$ cat src/rtl/imem_loader_if.sv
// Byte-stream input, instruction-memory write port and boot status of the program loader.
// master is the loader side; slave is the byte source / memory / CPU side.
interface imem_loader_if #(
  parameter int AW = 32,
  parameter int IW = 32
);
  logic          in_valid;
  logic [7:0]    in_data;
  logic          in_ready;
  logic          we;
  logic [AW-1:0] waddr;
  logic [IW-1:0] wdata;
  logic          cpu_rst;
  logic          done;
  logic          err;

  modport master (
    input  in_valid, in_data,
    output in_ready, we, waddr, wdata, cpu_rst, done, err
  );

  modport slave (
    output in_valid, in_data,
    input  in_ready, we, waddr, wdata, cpu_rst, done, err
  );
endinterface

$ cat src/rtl/imem_loader.sv
// Boot-time loader: parses a little-endian word count, assembles 32-bit words from bytes,
// writes them into instruction memory and releases the CPU reset once the image is complete.
module imem_loader #(
  parameter int            AW          = 32,
  parameter int            IW          = 32,
  parameter logic [AW-1:0] BASE        = '0,
  parameter int            DEPTH_WORDS = 1024
) (
  input  logic         clk,
  input  logic         rst,
  imem_loader_if.master bus
);
  localparam logic [2:0] S_HDR  = 3'd0;
  localparam logic [2:0] S_CHK  = 3'd1;
  localparam logic [2:0] S_DATA = 3'd2;
  localparam logic [2:0] S_WR   = 3'd3;
  localparam logic [2:0] S_DONE = 3'd4;
  localparam logic [2:0] S_ERR  = 3'd5;

  localparam logic [31:0] DEPTH_N = 32'(DEPTH_WORDS);

  logic [2:0]    state_q, state_d;
  logic [1:0]    byte_idx_q, byte_idx_d;
  logic [31:0]   n_q, n_d;
  logic [31:0]   word_idx_q, word_idx_d;
  logic [23:0]   buf_q, buf_d;
  logic          we_q, we_d;
  logic [AW-1:0] waddr_q, waddr_d;
  logic [IW-1:0] wdata_q, wdata_d;
  logic          done_q, done_d;
  logic          err_q, err_d;
  logic          in_ready;
  logic          accept;

  assign in_ready = rst && ((state_q == S_HDR) || (state_q == S_DATA));
  assign accept   = in_ready && bus.in_valid;

  always_comb begin
    state_d    = state_q;
    byte_idx_d = byte_idx_q;
    n_d        = n_q;
    word_idx_d = word_idx_q;
    buf_d      = buf_q;
    we_d       = 1'b0;
    waddr_d    = waddr_q;
    wdata_d    = wdata_q;

    case (state_q)
      S_HDR: begin
        if (accept) begin
          n_d[{byte_idx_q, 3'b000} +: 8] = bus.in_data;
          byte_idx_d = byte_idx_q + 2'd1;
          if (byte_idx_q == 2'd3) state_d = S_CHK;
        end
      end
      S_CHK: begin
        word_idx_d = '0;
        if (n_q == 32'd0)        state_d = S_DONE;
        else if (n_q > DEPTH_N)  state_d = S_ERR;
        else                     state_d = S_DATA;
      end
      S_DATA: begin
        if (accept) begin
          byte_idx_d = byte_idx_q + 2'd1;
          case (byte_idx_q)
            2'd0: buf_d[7:0]   = bus.in_data;
            2'd1: buf_d[15:8]  = bus.in_data;
            2'd2: buf_d[23:16] = bus.in_data;
            default: begin
              // Fourth byte completes the word: register the write for the WR cycle.
              we_d    = 1'b1;
              waddr_d = BASE + AW'({word_idx_q, 2'b00});
              wdata_d = {bus.in_data, buf_q};
              state_d = S_WR;
            end
          endcase
        end
      end
      S_WR: begin
        if (word_idx_q == n_q - 32'd1) begin
          state_d = S_DONE;
        end else begin
          word_idx_d = word_idx_q + 32'd1;
          state_d    = S_DATA;
        end
      end
      default: state_d = state_q;
    endcase

    done_d = (state_d == S_DONE);
    err_d  = (state_d == S_ERR);
  end

  always_ff @(posedge clk) begin
    if (!rst) begin
      state_q    <= S_HDR;
      byte_idx_q <= '0;
      n_q        <= '0;
      word_idx_q <= '0;
      buf_q      <= '0;
      we_q       <= 1'b0;
      waddr_q    <= '0;
      wdata_q    <= '0;
      done_q     <= 1'b0;
      err_q      <= 1'b0;
    end else begin
      state_q    <= state_d;
      byte_idx_q <= byte_idx_d;
      n_q        <= n_d;
      word_idx_q <= word_idx_d;
      buf_q      <= buf_d;
      we_q       <= we_d;
      waddr_q    <= waddr_d;
      wdata_q    <= wdata_d;
      done_q     <= done_d;
      err_q      <= err_d;
    end
  end

  // Status outputs are forced low for the whole time reset is held, not just after the edge.
  assign bus.in_ready = in_ready;
  assign bus.we       = we_q && rst;
  assign bus.waddr    = waddr_q;
  assign bus.wdata    = wdata_q;
  assign bus.done     = done_q && rst;
  assign bus.cpu_rst  = done_q && rst;
  assign bus.err      = err_q && rst;
endmodule

$ cat src/flat_wrapper.sv
// flat-port wrapper written by rule: the top's interface ports become plain ports
module imem_loader_flat 
#(
  parameter int            AW          = 32,
  parameter int            IW          = 32,
  parameter logic [AW-1:0] BASE        = '0,
  parameter int            DEPTH_WORDS = 1024
)
  (clk, rst, bus_in_valid, bus_in_data, bus_in_ready, bus_we, bus_waddr, bus_wdata, bus_cpu_rst, bus_done, bus_err);
  imem_loader_if #(.AW(AW), .IW(IW)) bus_i ();
  input  logic clk;
  input  logic rst;
  input wire logic [$bits(bus_i.in_valid)-1:0] bus_in_valid;
  input wire logic [$bits(bus_i.in_data)-1:0] bus_in_data;
  output wire logic [$bits(bus_i.in_ready)-1:0] bus_in_ready;
  output wire logic [$bits(bus_i.we)-1:0] bus_we;
  output wire logic [$bits(bus_i.waddr)-1:0] bus_waddr;
  output wire logic [$bits(bus_i.wdata)-1:0] bus_wdata;
  output wire logic [$bits(bus_i.cpu_rst)-1:0] bus_cpu_rst;
  output wire logic [$bits(bus_i.done)-1:0] bus_done;
  output wire logic [$bits(bus_i.err)-1:0] bus_err;
  assign bus_i.in_valid = bus_in_valid;
  assign bus_i.in_data = bus_in_data;
  assign bus_in_ready = bus_i.in_ready;
  assign bus_we = bus_i.we;
  assign bus_waddr = bus_i.waddr;
  assign bus_wdata = bus_i.wdata;
  assign bus_cpu_rst = bus_i.cpu_rst;
  assign bus_done = bus_i.done;
  assign bus_err = bus_i.err;
  imem_loader #(.AW(AW), .IW(IW), .BASE(BASE), .DEPTH_WORDS(DEPTH_WORDS)) u_core (.clk(clk), .rst(rst), .bus(bus_i));
endmodule
$ cat config.mk
export PLATFORM = asap7
export DESIGN_NAME = imem_loader_flat
export DESIGN_NICKNAME = d
export VERILOG_FILES = /design/src/rtl/imem_loader_if.sv /design/src/rtl/imem_loader.sv /design/src/flat_wrapper.sv
export SDC_FILE = /design/constraint.sdc
export NUM_CORES = 1
export LEC_CHECK = 0
export CORE_MARGIN = 0.5
export CORE_UTILIZATION = 40
export CORNER = TC
export CTS_CLUSTER_SIZE = 40
export DETAILED_ROUTE_END_ITERATION = 8
export DONT_BUFFER_PORTS = 1
export HOLD_SLACK_MARGIN = 12.0
export PLACE_DENSITY = 0.65
export REMOVE_ABC_BUFFERS = 1
export SETUP_SLACK_MARGIN = 50.0
export SLEW_MARGIN = 20
export SYNTH_ARGS = -nofsm -noshare
export SYNTH_HDL_FRONTEND = slang
export SYNTH_SLANG_ARGS = --single-unit
$ cat constraint.sdc
# times in ps, capacitances in fF
create_clock -name clk -period 470 [get_ports clk]
set_input_delay 70.5 -clock clk [delete_from_list [all_inputs] [get_ports clk]]
set_output_delay 70.5 -clock clk [all_outputs]
set_load 1 [all_outputs]
$ cat asap7_excerpts/config.mk
# From asap7/config.mk (excerpt)
# The design's config.mk overrides what is set with ?=.
export DONT_USE_CELLS          = *x1p*_ASAP7* *xp*_ASAP7*
export DONT_USE_CELLS          += SDF* ICG*
export PLACE_DENSITY ?= 0.60
export MIN_ROUTING_LAYER       ?= M2
export MIN_CLK_ROUTING_LAYER   ?= M4
export MAX_ROUTING_LAYER       ?= M7
$ cat asap7_excerpts/tech.lef
# From asap7/lef/asap7_tech_1x_201209.lef (excerpt)
LAYER M2
  TYPE ROUTING ;
  DIRECTION HORIZONTAL ;
  WIDTH 0.018 ;
  PITCH 0.045 0.036 ;
END M2
LAYER M3
  TYPE ROUTING ;
  DIRECTION VERTICAL ;
  PITCH 0.036 ;
  WIDTH 0.018 ;
END M3
LAYER M4
  TYPE ROUTING ;
  DIRECTION HORIZONTAL ;
  PITCH 0.048 ;
  WIDTH 0.024 ;
END M4
LAYER M5
  TYPE ROUTING ;
  DIRECTION VERTICAL ;
  PITCH 0.048 ;
  WIDTH 0.024 ;
END M5
LAYER M6
  TYPE ROUTING ;
  DIRECTION HORIZONTAL ;
  PITCH 0.064 ;
  WIDTH 0.032 ;
END M6
LAYER M7
  TYPE ROUTING ;
  DIRECTION VERTICAL ;
  PITCH 0.064 ;
  WIDTH 0.032 ;
  TYPE ROUTING ;
  DIRECTION VERTICAL ;
END M7
# From asap7/lef/asap7sc7p5t_28_R_1x_220121a.lef (excerpt)
SITE asap7sc7p5t
  CLASS CORE ;
  SIZE 0.054 BY 0.270 ;
END asap7sc7p5t
$ cat asap7_excerpts/setRC.tcl
# From asap7/setRC.tcl (excerpt)
# kohm/um and fF/um, for estimates until the routed wires are extracted.
set_layer_rc -layer M2 -resistance 4.62311E-02 -capacitance 1.84542E-01
set_layer_rc -layer M3 -resistance 3.63251E-02 -capacitance 1.53955E-01
set_layer_rc -layer M4 -resistance 2.03083E-02 -capacitance 1.89434E-01
set_layer_rc -layer M5 -resistance 1.93005E-02 -capacitance 1.71593E-01
set_layer_rc -layer M6 -resistance 1.18619E-02 -capacitance 1.76146E-01
set_layer_rc -layer M7 -resistance 1.25311E-02 -capacitance 1.47030E-01
set_wire_rc -signal -resistance 3.23151E-02 -capacitance 1.73323E-01
set_wire_rc -clock -resistance 5.13971E-02 -capacitance 1.44549E-01
$ cat asap7_excerpts/cells.lib
/* Parts of the Liberty data used for synthesis and timing (excerpt, values as in the source). It
   holds, for a selection of cell families, the type with the most instances after synthesis of run
   1. It also covers part of the worst setup path after synthesis of run 1. Some of that path's arcs
   have their delay table, with only the index points near the path's slews and loads. Of an arc's
   conditions, only those that set its delay on the path are kept. Units and nominal conditions, the
   same in each file, are given once. Everything else is left out. */
/* asap7/lib/NLDM/asap7sc7p5t_INVBUF_RVT_TT_nldm_220122.lib.gz */
library (asap7sc7p5t_INVBUF_RVT_TT_nldm_211120) {
  delay_model : table_lookup;
  capacitive_load_unit (1,ff);
  leakage_power_unit : "1pW";
  time_unit : "1ps";
  voltage_unit : "1V";
  nom_temperature : 25;
  nom_voltage : 0.7;
  operating_conditions (PVT_0P7V_25C) {
    process : 1;
    temperature : 25;
    voltage : 0.7;
  }
  lu_table_template (delay_template_7x7_x1) {
    variable_1 : input_net_transition;
    variable_2 : total_output_net_capacitance;
  }
  cell (BUFx2_ASAP7_75t_R) {
    area : 0.0729;
    leakage_power () {
      value : 136.426;
    }
    pin (Y) {
      direction : output;
      function : "A";
      max_capacitance : 92.16;
    }
    pin (A) {
      direction : input;
      capacitance : 0.534279;
    }
  }
  cell (BUFx6f_ASAP7_75t_R) {
    area : 0.1458;
    pin (Y) {
      direction : output;
      function : "A";
      max_capacitance : 184.32;
      timing () {
        related_pin : "A";
        timing_sense : positive_unate;
        timing_type : combinational;
        cell_fall (delay_template_7x7_x1) {
          index_1 ("10, 20, 40");
          index_2 ("5.76, 11.52");
          values ( \
            "19.9362, 23.7036", \
            "23.4789, 27.2467", \
            "29.6023, 33.501" \
          );
        }
      }
    }
    pin (A) {
      direction : input;
      capacitance : 1.20287;
    }
  }
  cell (INVx1_ASAP7_75t_R) {
    area : 0.04374;
    leakage_power () {
      value : 51.1588;
    }
    pin (Y) {
      direction : output;
      function : "!A";
      max_capacitance : 46.08;
    }
    pin (A) {
      direction : input;
      capacitance : 0.619928;
    }
  }
}
/* asap7/lib/NLDM/asap7sc7p5t_OA_RVT_TT_nldm_211120.lib.gz */
library (asap7sc7p5t_OA_RVT_TT_nldm_211120) {
  cell (OA211x2_ASAP7_75t_R) {
    area : 0.11664;
    leakage_power () {
      value : 158.446;
    }
    pin (Y) {
      direction : output;
      function : "(A1 * B * C) + (A2 * B * C)";
      max_capacitance : 92.16;
    }
    pin (A1) {
      direction : input;
      capacitance : 0.488092;
    }
    pin (A2) {
      direction : input;
      capacitance : 0.516908;
    }
    pin (B) {
      direction : input;
      capacitance : 0.393812;
    }
    pin (C) {
      direction : input;
      capacitance : 0.404454;
    }
  }
}
/* asap7/lib/NLDM/asap7sc7p5t_SEQ_RVT_TT_nldm_220123.lib */
library (asap7sc7p5t_SEQ_RVT_TT_nldm_220123) {
  lu_table_template (delay_template_7x7) {
    variable_1 : input_net_transition;
    variable_2 : total_output_net_capacitance;
  }
  cell (DFFHQNx1_ASAP7_75t_R) {
    area : 0.2916;
    leakage_power () {
      value : 229.737;
    }
    pin (QN) {
      direction : output;
      function : "IQN";
      max_capacitance : 46.08;
      timing () {
        related_pin : "CLK";
        timing_sense : non_unate;
        timing_type : rising_edge;
        cell_rise (delay_template_7x7) {
          index_1 ("5, 10");
          index_2 ("2.88, 5.76, 11.52");
          values ( \
            "59.6949, 73.0025, 96.6372", \
            "61.4278, 74.7336, 98.3684" \
          );
        }
      }
    }
    pin (CLK) {
      direction : input;
      capacitance : 0.474736;
    }
    pin (D) {
      direction : input;
      capacitance : 0.558822;
    }
    ff (IQN,IQNN) {
      clocked_on : "CLK";
      next_state : "!D";
    }
  }
}
/* asap7/lib/NLDM/asap7sc7p5t_SIMPLE_RVT_TT_nldm_211120.lib.gz */
library (asap7sc7p5t_SIMPLE_RVT_TT_nldm_211120) {
  lu_table_template (delay_template_7x7_x1) {
    variable_1 : input_net_transition;
    variable_2 : total_output_net_capacitance;
  }
  cell (AND5x1_ASAP7_75t_R) {
    area : 0.11664;
    pin (Y) {
      direction : output;
      function : "(A * B * C * D * E)";
      max_capacitance : 368.64;
      timing () {
        related_pin : "B";
        timing_sense : positive_unate;
        timing_type : combinational;
        cell_rise (delay_template_7x7_x1) {
          index_1 ("20, 40");
          index_2 ("5.76, 11.52");
          values ( \
            "60.5569, 84.0896", \
            "64.9931, 88.5397" \
          );
        }
      }
    }
    pin (A) {
      direction : input;
      capacitance : 0.515454;
    }
    pin (B) {
      direction : input;
      capacitance : 0.467662;
    }
    pin (C) {
      direction : input;
      capacitance : 0.466734;
    }
    pin (D) {
      direction : input;
      capacitance : 0.468173;
    }
    pin (E) {
      direction : input;
      capacitance : 0.505024;
    }
  }
  cell (NAND2x1_ASAP7_75t_R) {
    area : 0.08748;
    leakage_power () {
      value : 91.2355;
    }
    pin (Y) {
      direction : output;
      function : "(!A) + (!B)";
      max_capacitance : 46.08;
      timing () {
        related_pin : "A";
        timing_sense : negative_unate;
        timing_type : combinational;
        cell_rise (delay_template_7x7_x1) {
          index_1 ("20, 40");
          index_2 ("0.72, 1.44");
          values ( \
            "15.7507, 18.7545", \
            "21.3315, 25.3203" \
          );
        }
      }
    }
    pin (A) {
      direction : input;
      capacitance : 0.990183;
    }
    pin (B) {
      direction : input;
      capacitance : 0.990331;
    }
  }
  cell (OR5x1_ASAP7_75t_R) {
    area : 0.11664;
    pin (Y) {
      direction : output;
      function : "(A) + (B) + (C) + (D) + (E)";
      max_capacitance : 46.08;
      timing () {
        related_pin : "B";
        timing_sense : positive_unate;
        timing_type : combinational;
        cell_fall (delay_template_7x7_x1) {
          index_1 ("10, 20");
          index_2 ("0.72, 1.44, 2.88");
          values ( \
            "41.3453, 45.8883, 53.1285", \
            "43.4673, 48.015, 55.2629" \
          );
        }
      }
    }
    pin (A) {
      direction : input;
      capacitance : 0.516661;
    }
    pin (B) {
      direction : input;
      capacitance : 0.469667;
    }
    pin (C) {
      direction : input;
      capacitance : 0.468006;
    }
    pin (D) {
      direction : input;
      capacitance : 0.468636;
    }
    pin (E) {
      direction : input;
      capacitance : 0.505944;
    }
  }
  cell (XNOR2x2_ASAP7_75t_R) {
    area : 0.16038;
    pin (Y) {
      direction : output;
      function : "(A * B) + (!A * !B)";
      max_capacitance : 92.16;
      timing () {
        related_pin : "B";
        timing_sense : negative_unate;
        timing_type : combinational;
        when : "!A";
        cell_fall (delay_template_7x7_x1) {
          index_1 ("5, 10, 20");
          index_2 ("1.44, 2.88");
          values ( \
            "34.1295, 37.7838", \
            "35.6131, 39.2336", \
            "38.2382, 41.883" \
          );
        }
      }
    }
    pin (A) {
      direction : input;
      capacitance : 0.972655;
    }
    pin (B) {
      direction : input;
      capacitance : 0.940348;
    }
  }
}
[Cells and area after synthesis of run 1, for the excerpt's cell types]
Instances and area
  DFFHQNx1: count 158, area of all instances 46.073 um^2
  OA211x2: count 132, area of all instances 15.396 um^2
  NAND2x1: count 112, area of all instances 9.798 um^2
  INVx1: count 108, area of all instances 4.724 um^2
  BUFx2: count 60, area of all instances 4.374 um^2
  XNOR2x2: count 23, area of all instances 3.689 um^2
  AND5x1: count 12, area of all instances 1.400 um^2
  OR5x1: count 7, area of all instances 0.816 um^2
  BUFx6f: count 3, area of all instances 0.437 um^2
  types not in the excerpt (28): count 294, area of all instances 31.697 um^2
  all cells: count 909, area of all instances 118.404 um^2

[Cell delays on the worst setup path before layout of run 1]
OpenSTA, ideal clock, no wires.
Launch
  path type: register to register
  clock arrival at the launching flip-flop: 0.0 ps
Arcs
  DFFHQNx1: timing arc CLK to QN, transitions rise to rise, input transition 0.0 ps, load capacitance 3.78 fF, arc delay 62.1 ps
  AND4x1: timing arc A to Y, transitions rise to rise, input transition 44.6 ps, load capacitance 3.49 fF, arc delay 50.0 ps
  BUFx2: timing arc A to Y, transitions rise to rise, input transition 38.5 ps, load capacitance 6.80 fF, arc delay 38.8 ps
  AND5x1: timing arc B to Y, transitions rise to rise, input transition 33.8 ps, load capacitance 0.94 fF, arc delay 43.9 ps
  XNOR2x2: timing arc B to Y, transitions rise to fall, input transition 19.1 ps, load capacitance 0.52 fF, arc delay 35.7 ps
  OR5x1: timing arc A to Y, transitions fall to fall, input transition 8.9 ps, load capacitance 1.90 fF, arc delay 44.3 ps
  OR3x1: timing arc A to Y, transitions fall to fall, input transition 24.8 ps, load capacitance 0.47 fF, arc delay 29.7 ps
  OR5x1: timing arc B to Y, transitions fall to fall, input transition 10.5 ps, load capacitance 1.20 fF, arc delay 44.5 ps
  BUFx6f: timing arc A to Y, transitions fall to fall, input transition 19.8 ps, load capacitance 6.50 fF, arc delay 23.9 ps
  BUFx3: timing arc A to Y, transitions fall to fall, input transition 12.2 ps, load capacitance 7.82 fF, arc delay 27.5 ps
  NAND2x1: timing arc A to Y, transitions fall to rise, input transition 21.9 ps, load capacitance 0.55 fF, arc delay 15.6 ps
  AND3x1: timing arc B to Y, transitions rise to rise, input transition 14.9 ps, load capacitance 0.56 fF, arc delay 24.4 ps
At the end point
  data arrival time: 440.4 ps
  data required time: 449.7 ps
  path slack: 9.3 ps

==> run summary, run 1 <==
• most frequent cells in the layout: DFFHQNx1_ASAP7_75t_R, OA211x2_ASAP7_75t_R, NAND2x1_ASAP7_75t_R
• routed length on M3: 1.198 mm
• vias in the first global route: 7,232
• power density over the cells: 6796 nW/um^2
• clock buffer count from CTS: 17
• residual overflow from global routing: 0
• Maximum Capacitance Violations: 0
• final estimated routing congestion in global placement: 0.6209
• leakage power summed over all cells: 133.1 nW
• die height: 18.20 microns
• number of non-filler instances in the completed layout: 1,078
• post-detailed-route via-to-cell ratio: 7.730
• count of pins on the block boundary: 80
• source-to-sink clock delay at the later pin of the worst-skew pair: 88 ps
• hold path endpoint: u_core.bus.wdata[24]$_SDFFE_PN0P_
• Layout Area Growth over Synthesis: 10.69%
• maximum clock frequency: 2367 MHz
• Die Wd: 18.20 microns
• routed wire length: 2.526 mm
• Worst Hold Launch: bus_in_data[0]
• proportion of synthesized flip-flops having asynchronous set or reset: 0%
• post-synthesis sequential element count: 158
• critical path launch point type: flop
• reg-to-reg critical path endpoint: u_core.word_idx_q[30]$_SDFFE_PN0P_
• Yosys warning count: 1
• switching part of the total power: 26.93%
• pin slew with the least headroom to its limit: 215.9 ps
• Worst EP arrival: 501 ps
• count of endpoints failing hold in the final timing report: 0
• Antenna Cells: 0
• area of the mapped netlist: 118.4 sq um
• H-Tree Level Count: 4
• length of routed wiring on M2: 1.080 mm
• count of cell types in the netlist: 37
• drt drc: 0
• critical path type: flop to flop
• fraction of final layout cells sized beyond drive strength 1: 38.24%
• count of standard-cell rows: 63
• Power Total: 890.7 uW
• required time of the worst setup path: 548 ps
• Worst-path clk slew: 21 ps
• number of routed nets with antenna violations: 0
• Fin Hold WS: 20.72 ps
• setup repair after global routing missed its margin: true
• routed wirelength normalized by instance count: 2.343 microns
• Total Neg Setup Slack: 0 ps
• Max-slew headroom: 32.54%
• relative contribution of sequential cells to total power: 45.3%
• part of the Yosys area used for sequential elements: 38.91%
• worst reg2reg startpoint: u_core.n_q[11]$_SDFFE_PN0P_
• category of the worst setup path capture point: flop
• CP max FO: 7
• Die Outline Area: 331.4 sq um
• Net Switching: 239.8 uW
• worst-case reg-to-reg path depth: 9
• total iterations of the first detailed-routing run: 4
• final period utilization: 89.88%
• max-slew violations: 0
• CTS Root Buffer Type: BUFx4_ASAP7_75t_R
• All-Layer GR Usage: 9.202%
• total via count in the routed design: 8,333
• Clock Power Share: 41.6%
• Gate Count Post-Synth: 909
• Avg Cell Area, Syn: 0.1303 sq um
• status: complete, no violations
• buffers added on ports: 0
• global-route wire length before repair: 3.803 mm
• core box area: 291.2 sq um
• commonest register cell after synthesis: DFFHQNx1_ASAP7_75t_R
• Final nets: 951
• Combinational Power Share: 13.0%
• clock tree from TritonCTS: done
• Final HPWL DP: 1.630 mm
• Final Skew: 6.585 ps
• largest net degree at the start of global routing: 131
• IR drop worst, VDD: 0.003427 V
• hold depth: 2
• internal power contribution: 650.7 uW
• slack of the worst reg-to-reg path: 48 ps
• final worst path period need: 422.4 ps
• CTS sink cnt: 158
• DR WL M4: 189 microns
• Setup Viol. Count Final: 0
• count of routing violations after the opening detailed-route iteration: 238
• number of placed instances, taps included: 997
• effective utilization at floorplan: 40.66%
• class of the tightest hold or removal check: input port to flop
• leading cell type in the layout, fill and taps excluded: DFFHQNx1_ASAP7_75t_R
• Max Root-Sink Buffers: 2
## metal layers
metal / track usage, % / share of wire [%] / vias up
M1: - / - / 3231
M2: 22.73 / 43 / 4603
M3: 17.80 / 47 / 441
M4: 2.319 / 7.5 / 58
M5: 2.091 / 2.3 / 0
M6: 0 / 0 / 0
M7: 0 / 0 / -
## cells in the mapped netlist, types with 2 or more instances
cell	count	area share [%]
BUFx2_ASAP7_75t_R	60	3.7
BUFx6f_ASAP7_75t_R	3	0.37
XOR2x2_ASAP7_75t_R	15	2.0
AOI21x1_ASAP7_75t_R	12	1.2
NOR3x1_ASAP7_75t_R	5	0.68
AO21x1_ASAP7_75t_R	22	1.6
XNOR2x2_ASAP7_75t_R	23	3.1
AND5x1_ASAP7_75t_R	12	1.2
AO32x1_ASAP7_75t_R	4	0.39
OAI21x1_ASAP7_75t_R	6	0.59
OA21x2_ASAP7_75t_R	14	1.2
AO221x1_ASAP7_75t_R	3	0.37
AND3x1_ASAP7_75t_R	31	2.3
OAI22x1_ASAP7_75t_R	3	0.37
OR2x2_ASAP7_75t_R	33	2.4
NOR2x1_ASAP7_75t_R	17	1.3
OA211x2_ASAP7_75t_R	132	13
DFFHQNx1_ASAP7_75t_R	158	39
OR5x1_ASAP7_75t_R	7	0.69
OR4x1_ASAP7_75t_R	9	0.78
OR3x1_ASAP7_75t_R	36	2.7
INVx1_ASAP7_75t_R	108	4.0
AND2x2_ASAP7_75t_R	18	1.3
AO31x2_ASAP7_75t_R	2	0.39
AOI221x1_ASAP7_75t_R	3	0.52
AND4x1_ASAP7_75t_R	34	2.9
BUFx3_ASAP7_75t_R	3	0.22
NAND2x1_ASAP7_75t_R	112	8.3
NAND3x1_ASAP7_75t_R	8	1.1
AOI211x1_ASAP7_75t_R	9	1.3
## metrics by stage
| stage | instance area, sq um | setup WS, ps | utilization, % |
|---|---|---|---|
| 2_1_floorplan | 113.3 | -185.5 | - |
| 3_3_place_gp | 119.6 | 31.01 | 41.09 |
| 3_5_place_dp | 119.6 | 26.78 | 41.09 |
| 4_1_cts | 129.5 | 46.05 | 44.49 |
| 5_1_grt | 131.1 | 38.15 | 45.01 |
| 6_report | 131.1 | 47.59 | 45.01 |
## power by group through the flow
stage | registers [mW] | logic, mW | clock network [mW]
finish | 0.404 | 0.116 | 0.371
global route | 0.403 | 0.120 | 0.388
CTS | 0.404 | 0.110 | 0.374
detailed placement | 0.419 | 0.0980 | 0
global placement | 0.419 | 0.0976 | 0
floorplan | 0.420 | 0.0826 | 0
## flip-flops by register name (all words and copies together) (netlist names), 2 cells and up
name / count
u_core.bus.wdata: 32
u_core.n_q: 32
u_core.word_idx_q: 32
u_core.bus.waddr: 30
u_core.buf_q: 24
u_core.state_q: 3
u_core.byte_idx_q: 2
## worst max-delay path by stage
stage,start,to,cells past startpoint
2_1_floorplan,u_core.state_q[2]$_SDFF_PN0_,u_core.bus.waddr[10]$_SDFFE_PN0P_,6
3_3_place_gp,u_core.n_q[2]$_SDFFE_PN0P_,u_core.word_idx_q[15]$_SDFFE_PN0P_,10
3_5_place_dp,u_core.n_q[2]$_SDFFE_PN0P_,u_core.word_idx_q[15]$_SDFFE_PN0P_,10
4_1_cts,u_core.n_q[11]$_SDFFE_PN0P_,u_core.word_idx_q[18]$_SDFFE_PN0P_,10
5_1_grt,u_core.n_q[11]$_SDFFE_PN0P_,u_core.word_idx_q[31]$_SDFFE_PN0P_,10
6_report,u_core.n_q[11]$_SDFFE_PN0P_,u_core.word_idx_q[30]$_SDFFE_PN0P_,9
## what timing repair did
item	in CTS	in global routing
pin swaps	4	7
gates cloned	2	2
hold buffers	12	1
hold endpoints to repair	61	15
gates resized for setup	15	11
endpoints found under the setup margin	27	29
setup buffers	25	8
## cells by family after synthesis
logic type      synth area share [%]
buf+inv                        8.373
flops                          38.91
simple gates                   26.08
compound gates                 21.45
other cells                  0.03694
xor+xnor                       5.147
## cell type report
cell class	instances	area, sq um
clock inverter	13	2.493
inverter	108	4.753
timing repair buffer	78	7.450
clock buffer	18	3.805
tap	126	3.674
fill	1380	160.1
tie	2	0.08748
sequential	158	46.12
multi-input combinational	575	62.68
## critical path, cell delays in order (launching register included)
cell and delay (ps):
DFFHQNx1_ASAP7_75t_R 66, AND4x2_ASAP7_75t_R 49, AND4x1_ASAP7_75t_R 39, XNOR2x2_ASAP7_75t_R 38, OR5x1_ASAP7_75t_R 50, OR3x1_ASAP7_75t_R 30, OR5x1_ASAP7_75t_R 52, BUFx10_ASAP7_75t_R 31
AO21x1_ASAP7_75t_R 22, OA211x2_ASAP7_75t_R 37
Note: power is estimated with default switching activity, not from simulation.
==> run 2, diff against run 1 <==
RECOVER_POWER = 100   (was unset)
==> run 2 against run 1 <==
  * Highest routed layer unchanged
  * Flip-flop and latch count is the same
  * Global-route usage is the same
  * Largest power group unchanged
  * Non-clock buffer count is the same
  * Cell count is the same
  * Via count shrank 0.42%
  * Register-to-register slack lost 13 ps
  * Maximum frequency shrank 2.9%
  * Die area is the same
  * First-iteration DRC count shrank 2.9%
  * Clock skew shrank 0.47 ps
  * Critical path type unchanged
  * Hold slack gained 0.66 ps
==> run summary, run 2 (synthesis gave the netlist of run 1 again) <==
• largest net degree at the start of global routing: 131
• max-slew violations: 0
• critical path type: flop to flop
• status: complete, no violations
• max layer used: M5
• critical path launch point type: flop
• internal power contribution: 649.9 uW
• worst-case reg-to-reg path depth: 10
• source-to-sink clock delay at the later pin of the worst-skew pair: 87 ps
• DR WL M4: 188 microns
• Fin Hold WS: 21.38 ps
• post-route cell area: 130.5 sq um
• final estimated routing congestion in global placement: 0.6209
• required time of the worst setup path: 541 ps
• leading cell type in the layout, fill and taps excluded: DFFHQNx1_ASAP7_75t_R
• CTS sink cnt: 158
• Antenna Cells: 0
• drt drc: 0
• core box area: 291.2 sq um
• buffers added on ports: 0
• Worst-path clk slew: 21 ps
• pin slew with the least headroom to its limit: 190.3 ps
• hold depth: 2
• Maximum Capacitance Violations: 0
• vias in the first global route: 7,232
• count of standard-cell rows: 63
• Combinational Power Share: 12.9%
• Max Root-Sink Buffers: 2
• count of endpoints failing hold in the final timing report: 0
• Max-slew headroom: 40.53%
• number of non-filler instances in the completed layout: 1,078
• routed length on M3: 1.195 mm
• total iterations of the first detailed-routing run: 4
• number of placed instances, taps included: 997
• Final Skew: 6.110 ps
• clock buffer count from CTS: 17
• total via count in the routed design: 8,298
• CP max FO: 6
• switching part of the total power: 27.01%
• count of routing violations after the opening detailed-route iteration: 231
• CTS Root Buffer Type: BUFx4_ASAP7_75t_R
• placed inst area: 119.6 sq um
• power density over the cells: 6822 nW/um^2
• clock tree from TritonCTS: done
• routed wire length: 2.523 mm
• die height: 18.20 microns
• final period utilization: 92.58%
• count of pins on the block boundary: 80
• post-detailed-route via-to-cell ratio: 7.698
• leakage power summed over all cells: 131.1 nW
• IR drop worst, VDD: 0.003444 V
• residual overflow from global routing: 0
• H-Tree Level Count: 4
• setup repair after global routing missed its margin: true
• Final nets: 951
• Net Switching: 240.5 uW
• category of the worst setup path capture point: flop
• Power Total: 890.6 uW
• All-Layer GR Usage: 9.202%
• Die Wd: 18.20 microns
• fraction of final layout cells sized beyond drive strength 1: 37.92%
• effective utilization at floorplan: 40.66%
• final worst path period need: 435.1 ps
• length of routed wiring on M2: 1.082 mm
• Final HPWL DP: 1.630 mm
• number of routed nets with antenna violations: 0
• Layout Area Growth over Synthesis: 10.25%
• routed wirelength normalized by instance count: 2.340 microns
• Worst EP arrival: 506 ps
• global-route wire length before repair: 3.803 mm
• maximum clock frequency: 2298 MHz
• relative contribution of sequential cells to total power: 45.3%
• Total Neg Setup Slack: 0 ps
• Die Outline Area: 331.4 sq um
• Setup Viol. Count Final: 0
• Clock Power Share: 41.7%
• most frequent cells in the layout: DFFHQNx1_ASAP7_75t_R, OA211x2_ASAP7_75t_R, NAND2x1_ASAP7_75t_R
• class of the tightest hold or removal check: input port to flop
run 2: changes by cell type in the layout (fill, tap and decap cells not counted), moves of 2 or more:
cell	change
BUFx2_ASAP7_75t_R	+12
BUFx3_ASAP7_75t_R	-8
BUFx6f_ASAP7_75t_R	-3
AND4x1_ASAP7_75t_R	+2
AND4x2_ASAP7_75t_R	-2
run 2: critical path, stage by stage (launching register included):
cell	delay, ps
DFFHQNx1_ASAP7_75t_R	67
AND4x1_ASAP7_75t_R	51
AND4x1_ASAP7_75t_R	42
BUFx2_ASAP7_75t_R	29
AND3x1_ASAP7_75t_R	28
AO211x2_ASAP7_75t_R	28
AND5x1_ASAP7_75t_R	45
AND4x1_ASAP7_75t_R	42
BUFx2_ASAP7_75t_R	34
OR3x1_ASAP7_75t_R	26
AND3x1_ASAP7_75t_R	28
run 2: metrics by stage:
stage / setup WS, ps / util [%]
global route: 28.35 / 44.83
floorplan: -185.5 / -
detailed placement: 26.78 / 41.09
CTS: 46.05 / 44.49
finish: 34.86 / 44.83
global placement: 31.01 / 41.09
run 2: worst paths after layout:
check / start / endpoint / slack (ps)
min: bus_in_data[0] / u_core.bus.wdata[24]$_SDFFE_PN0P_ / 21
max: u_core.n_q[11]$_SDFFE_PN0P_ / u_core.word_idx_q[3]$_SDFFE_PN0P_ / 35
max reg2reg: u_core.n_q[11]$_SDFFE_PN0P_ / u_core.word_idx_q[3]$_SDFFE_PN0P_ / 35
min reg2reg: u_core.word_idx_q[14]$_SDFFE_PN0P_ / u_core.word_idx_q[14]$_SDFFE_PN0P_ / 66
run 2: layer usage:
metal,vias up,global-route usage (%)
M1,3231,-
M2,4563,22.73
M3,450,17.80
M4,54,2.319
M5,0,2.091
M6,0,0
M7,-,0
run 2: repair_timing:
action	CTS	global route
endpoints found under the hold margin	61	15
cloned	2	2
gates resized for setup	15	11
setup buffers	25	8
hold buffers	12	1
pin swaps	4	7
setup endpoints to repair	27	29
run 2: layout make-up:
| class | count | area, sq um |
|---|---|---|
| clock buffer | 18 | 3.805 |
| clock inverter | 13 | 2.493 |
| fill | 1395 | 160.6 |
| inverter | 108 | 4.724 |
| multi-input combinational | 575 | 62.65 |
| sequential | 158 | 46.12 |
| tap | 126 | 3.674 |
| tie | 2 | 0.08748 |
| timing repair buffer | 78 | 6.984 |
run 2: power groups by stage:
| stage | Clock (mW) | Sequential, mW | Combinational (mW) |
|---|---|---|---|
| floorplan | 0 | 0.420 | 0.0826 |
| global placement | 0 | 0.419 | 0.0976 |
| detailed placement | 0 | 0.419 | 0.0980 |
| CTS | 0.374 | 0.404 | 0.110 |
| global route | 0.388 | 0.403 | 0.119 |
| finish | 0.372 | 0.404 | 0.115 |
==> run 3, diff against run 2 <==
BUFFER_PORTS_ARGS = -buffer_cell BUFx2_ASAP7_75t_R   (was unset)
DONT_BUFFER_PORTS = unset   (was 1)
PLACE_DENSITY = 0.67   (was 0.65)
==> run 3 against run 2 <==
  * Die area stayed put
  * Cell count is 5.3% higher
  * Critical path depth stayed put
  * Non-clock buffer count is 56 higher
  * Combinational power hardly changed
  * Worst setup slack better by 3.1 ps
  * Clock skew is 0.21 ps higher
  * Core utilization is 1.5 points higher
==> run summary, run 3 (synthesis gave the netlist of run 1 again) <==
• status: complete, no violations
• internal power contribution: 679.2 uW
• final estimated routing congestion in global placement: 0.5811
• Fin Hold WS: 22.40 ps
• routed wire length: 2.454 mm
• All-Layer GR Usage: 8.961%
• CTS sink cnt: 158
• Net Switching: 240.4 uW
• routed wirelength normalized by instance count: 2.162 microns
• power density over the cells: 6814 nW/um^2
• final worst path period need: 432.1 ps
• number of placed instances, taps included: 1,074
• critical path launch point type: flop
• Power Total: 919.7 uW
• count of routing violations after the opening detailed-route iteration: 182
• residual overflow from global routing: 0
• vias in the first global route: 7,543
• CP max FO: 6
• Worst-path clk slew: 18 ps
• die height: 18.20 microns
• global-route wire length before repair: 3.776 mm
• final period utilization: 91.93%
• number of non-filler instances in the completed layout: 1,135
• drt drc: 0
• pin slew with the least headroom to its limit: 285.1 ps
• most frequent cells in the layout: DFFHQNx1_ASAP7_75t_R, OA211x2_ASAP7_75t_R, NAND2x1_ASAP7_75t_R
• H-Tree Level Count: 4
• count of fill cells added during filler insertion: 1,422
• CTS Root Buffer Type: BUFx4_ASAP7_75t_R
• relative contribution of sequential cells to total power: 44.0%
• post-detailed-route via-to-cell ratio: 7.456
• switching part of the total power: 26.13%
• fraction of final layout cells sized beyond drive strength 1: 41.43%
• Clock Power Share: 43.3%
• clock tree from TritonCTS: done
• effective utilization at floorplan: 40.66%
• clock buffer count from CTS: 17
• buffers added on ports: 77
• max-slew violations: 0
• count of endpoints failing hold in the final timing report: 0
• Combinational Power Share: 12.7%
• category of the worst setup path capture point: flop
• worst setup slack before clock tree synthesis: 26.56 ps
• source-to-sink clock delay at the later pin of the worst-skew pair: 86 ps
• largest net degree at the start of global routing: 133
• Worst EP arrival: 503 ps
• Max-slew headroom: 10.89%
• number of routed nets with antenna violations: 0
• Antenna Cells: 0
• footprint of the multi-input gates: 62.48 sq um
• leading cell type in the layout, fill and taps excluded: DFFHQNx1_ASAP7_75t_R
• count of standard-cell rows: 63
• critical path type: flop to flop
• core box area: 291.2 sq um
• Final nets: 1,007
• Max Root-Sink Buffers: 2
• class of the tightest hold or removal check: input port to flop
• register area: 46.12 sq um
• Setup Viol. Count Final: 0
• setup repair after global routing missed its margin: true
• Total Neg Setup Slack: 0 ps
• final setup margin: 37.93 ps
• Die Outline Area: 331.4 sq um
• total iterations of the first detailed-routing run: 4
• Maximum Capacitance Violations: 0
• number of buffers inserted by hold repair at cts: 0
• Die Wd: 18.20 microns
• maximum clock frequency: 2314 MHz
• leakage power summed over all cells: 139.6 nW
• Final Skew: 6.321 ps
• required time of the worst setup path: 541 ps
• count of pins on the block boundary: 80
• Final HPWL DP: 1.620 mm
• Layout Area Growth over Synthesis: 14.00%
• IR drop worst, VDD: 0.002767 V
• total via count in the routed design: 8,463
run 3: cell types whose count changed in the layout (fill, tap and decap cells not counted), sizes merged:
| cell | change |
|---|---|
| BUF | +59 |
| INV | -2 |
run 3: layout make-up:
class | count | share of cell area, %
multi-input combinational | 575 | 46.28
clock inverter | 11 | 1.717
clock buffer | 21 | 3.348
tap | 126 | 2.722
sequential | 158 | 34.16
timing repair buffer | 134 | 8.177
tie | 2 | 0.06481
inverter | 108 | 3.521
run 3: through the flow:
| step | util [%] | area, sq um |
|---|---|---|
| after floorplan | - | 113.3 |
| after global placement | 43.04 | 125.3 |
| after detailed placement | 43.04 | 125.3 |
| after CTS | 46.09 | 134.2 |
| after global routing | 46.36 | 135.0 |
| final | 46.36 | 135.0 |
run 3: worst max-delay path: stages, from the launching register on:
cell and delay [ps]:
DFFHQNx1_ASAP7_75t_R 64, AND5x1_ASAP7_75t_R 48, BUFx2_ASAP7_75t_R 28, AND5x2_ASAP7_75t_R 41, OR2x2_ASAP7_75t_R 24, AND5x1_ASAP7_75t_R 40
AND4x1_ASAP7_75t_R 38, AND4x1_ASAP7_75t_R 42, BUFx2_ASAP7_75t_R 34, OR3x1_ASAP7_75t_R 25, OA211x2_ASAP7_75t_R 29
run 3: power groups by stage:
| stage | registers [mW] | clock network (mW) | logic [mW] |
|---|---|---|---|
| 5_1_grt | 0.404 | 0.415 | 0.122 |
| 3_3_place_gp | 0.419 | 0 | 0.107 |
| 6_report | 0.404 | 0.398 | 0.117 |
| 2_1_floorplan | 0.420 | 0 | 0.0826 |
| 4_1_cts | 0.404 | 0.402 | 0.112 |
| 3_5_place_dp | 0.419 | 0 | 0.107 |
run 3: path summary, 6_finish.rpt:
path	cells past startpoint	start	end	slack, ps
worst max-delay path	10	u_core.n_q[11]$_SDFFE_PN0P_	u_core.word_idx_q[0]$_SDFFE_PN0P_	38
worst min-delay path	3	bus_in_valid	u_core.byte_idx_q[0]$_SDFFE_PN0P_	22
worst max register to register	10	u_core.n_q[11]$_SDFFE_PN0P_	u_core.word_idx_q[0]$_SDFFE_PN0P_	38
worst min register to register	1	u_core.word_idx_q[14]$_SDFFE_PN0P_	u_core.word_idx_q[14]$_SDFFE_PN0P_	66
run 3: metal layers:
| layer | routed length, microns | global-route usage [%] | part of all wire, % | vias to the layer above |
|---|---|---|---|---|
| M7 | 0 | 0 | 0 | - |
| M2 | 1085 | 23.02 | 44 | 4649 |
| M1 | - | - | - | 3344 |
| M5 | 33 | 1.503 | 1.3 | 0 |
| M3 | 1151 | 17.04 | 47 | 422 |
| M6 | 0 | 0 | 0 | 0 |
| M4 | 183 | 2.174 | 7.5 | 48 |
run 3: repair_timing:
item                       CTS  global route
setup endpoints to repair   26            30
setup buffers               19             7
pin swaps                    4             1
gates cloned                 1             2
gates resized for setup     11             8
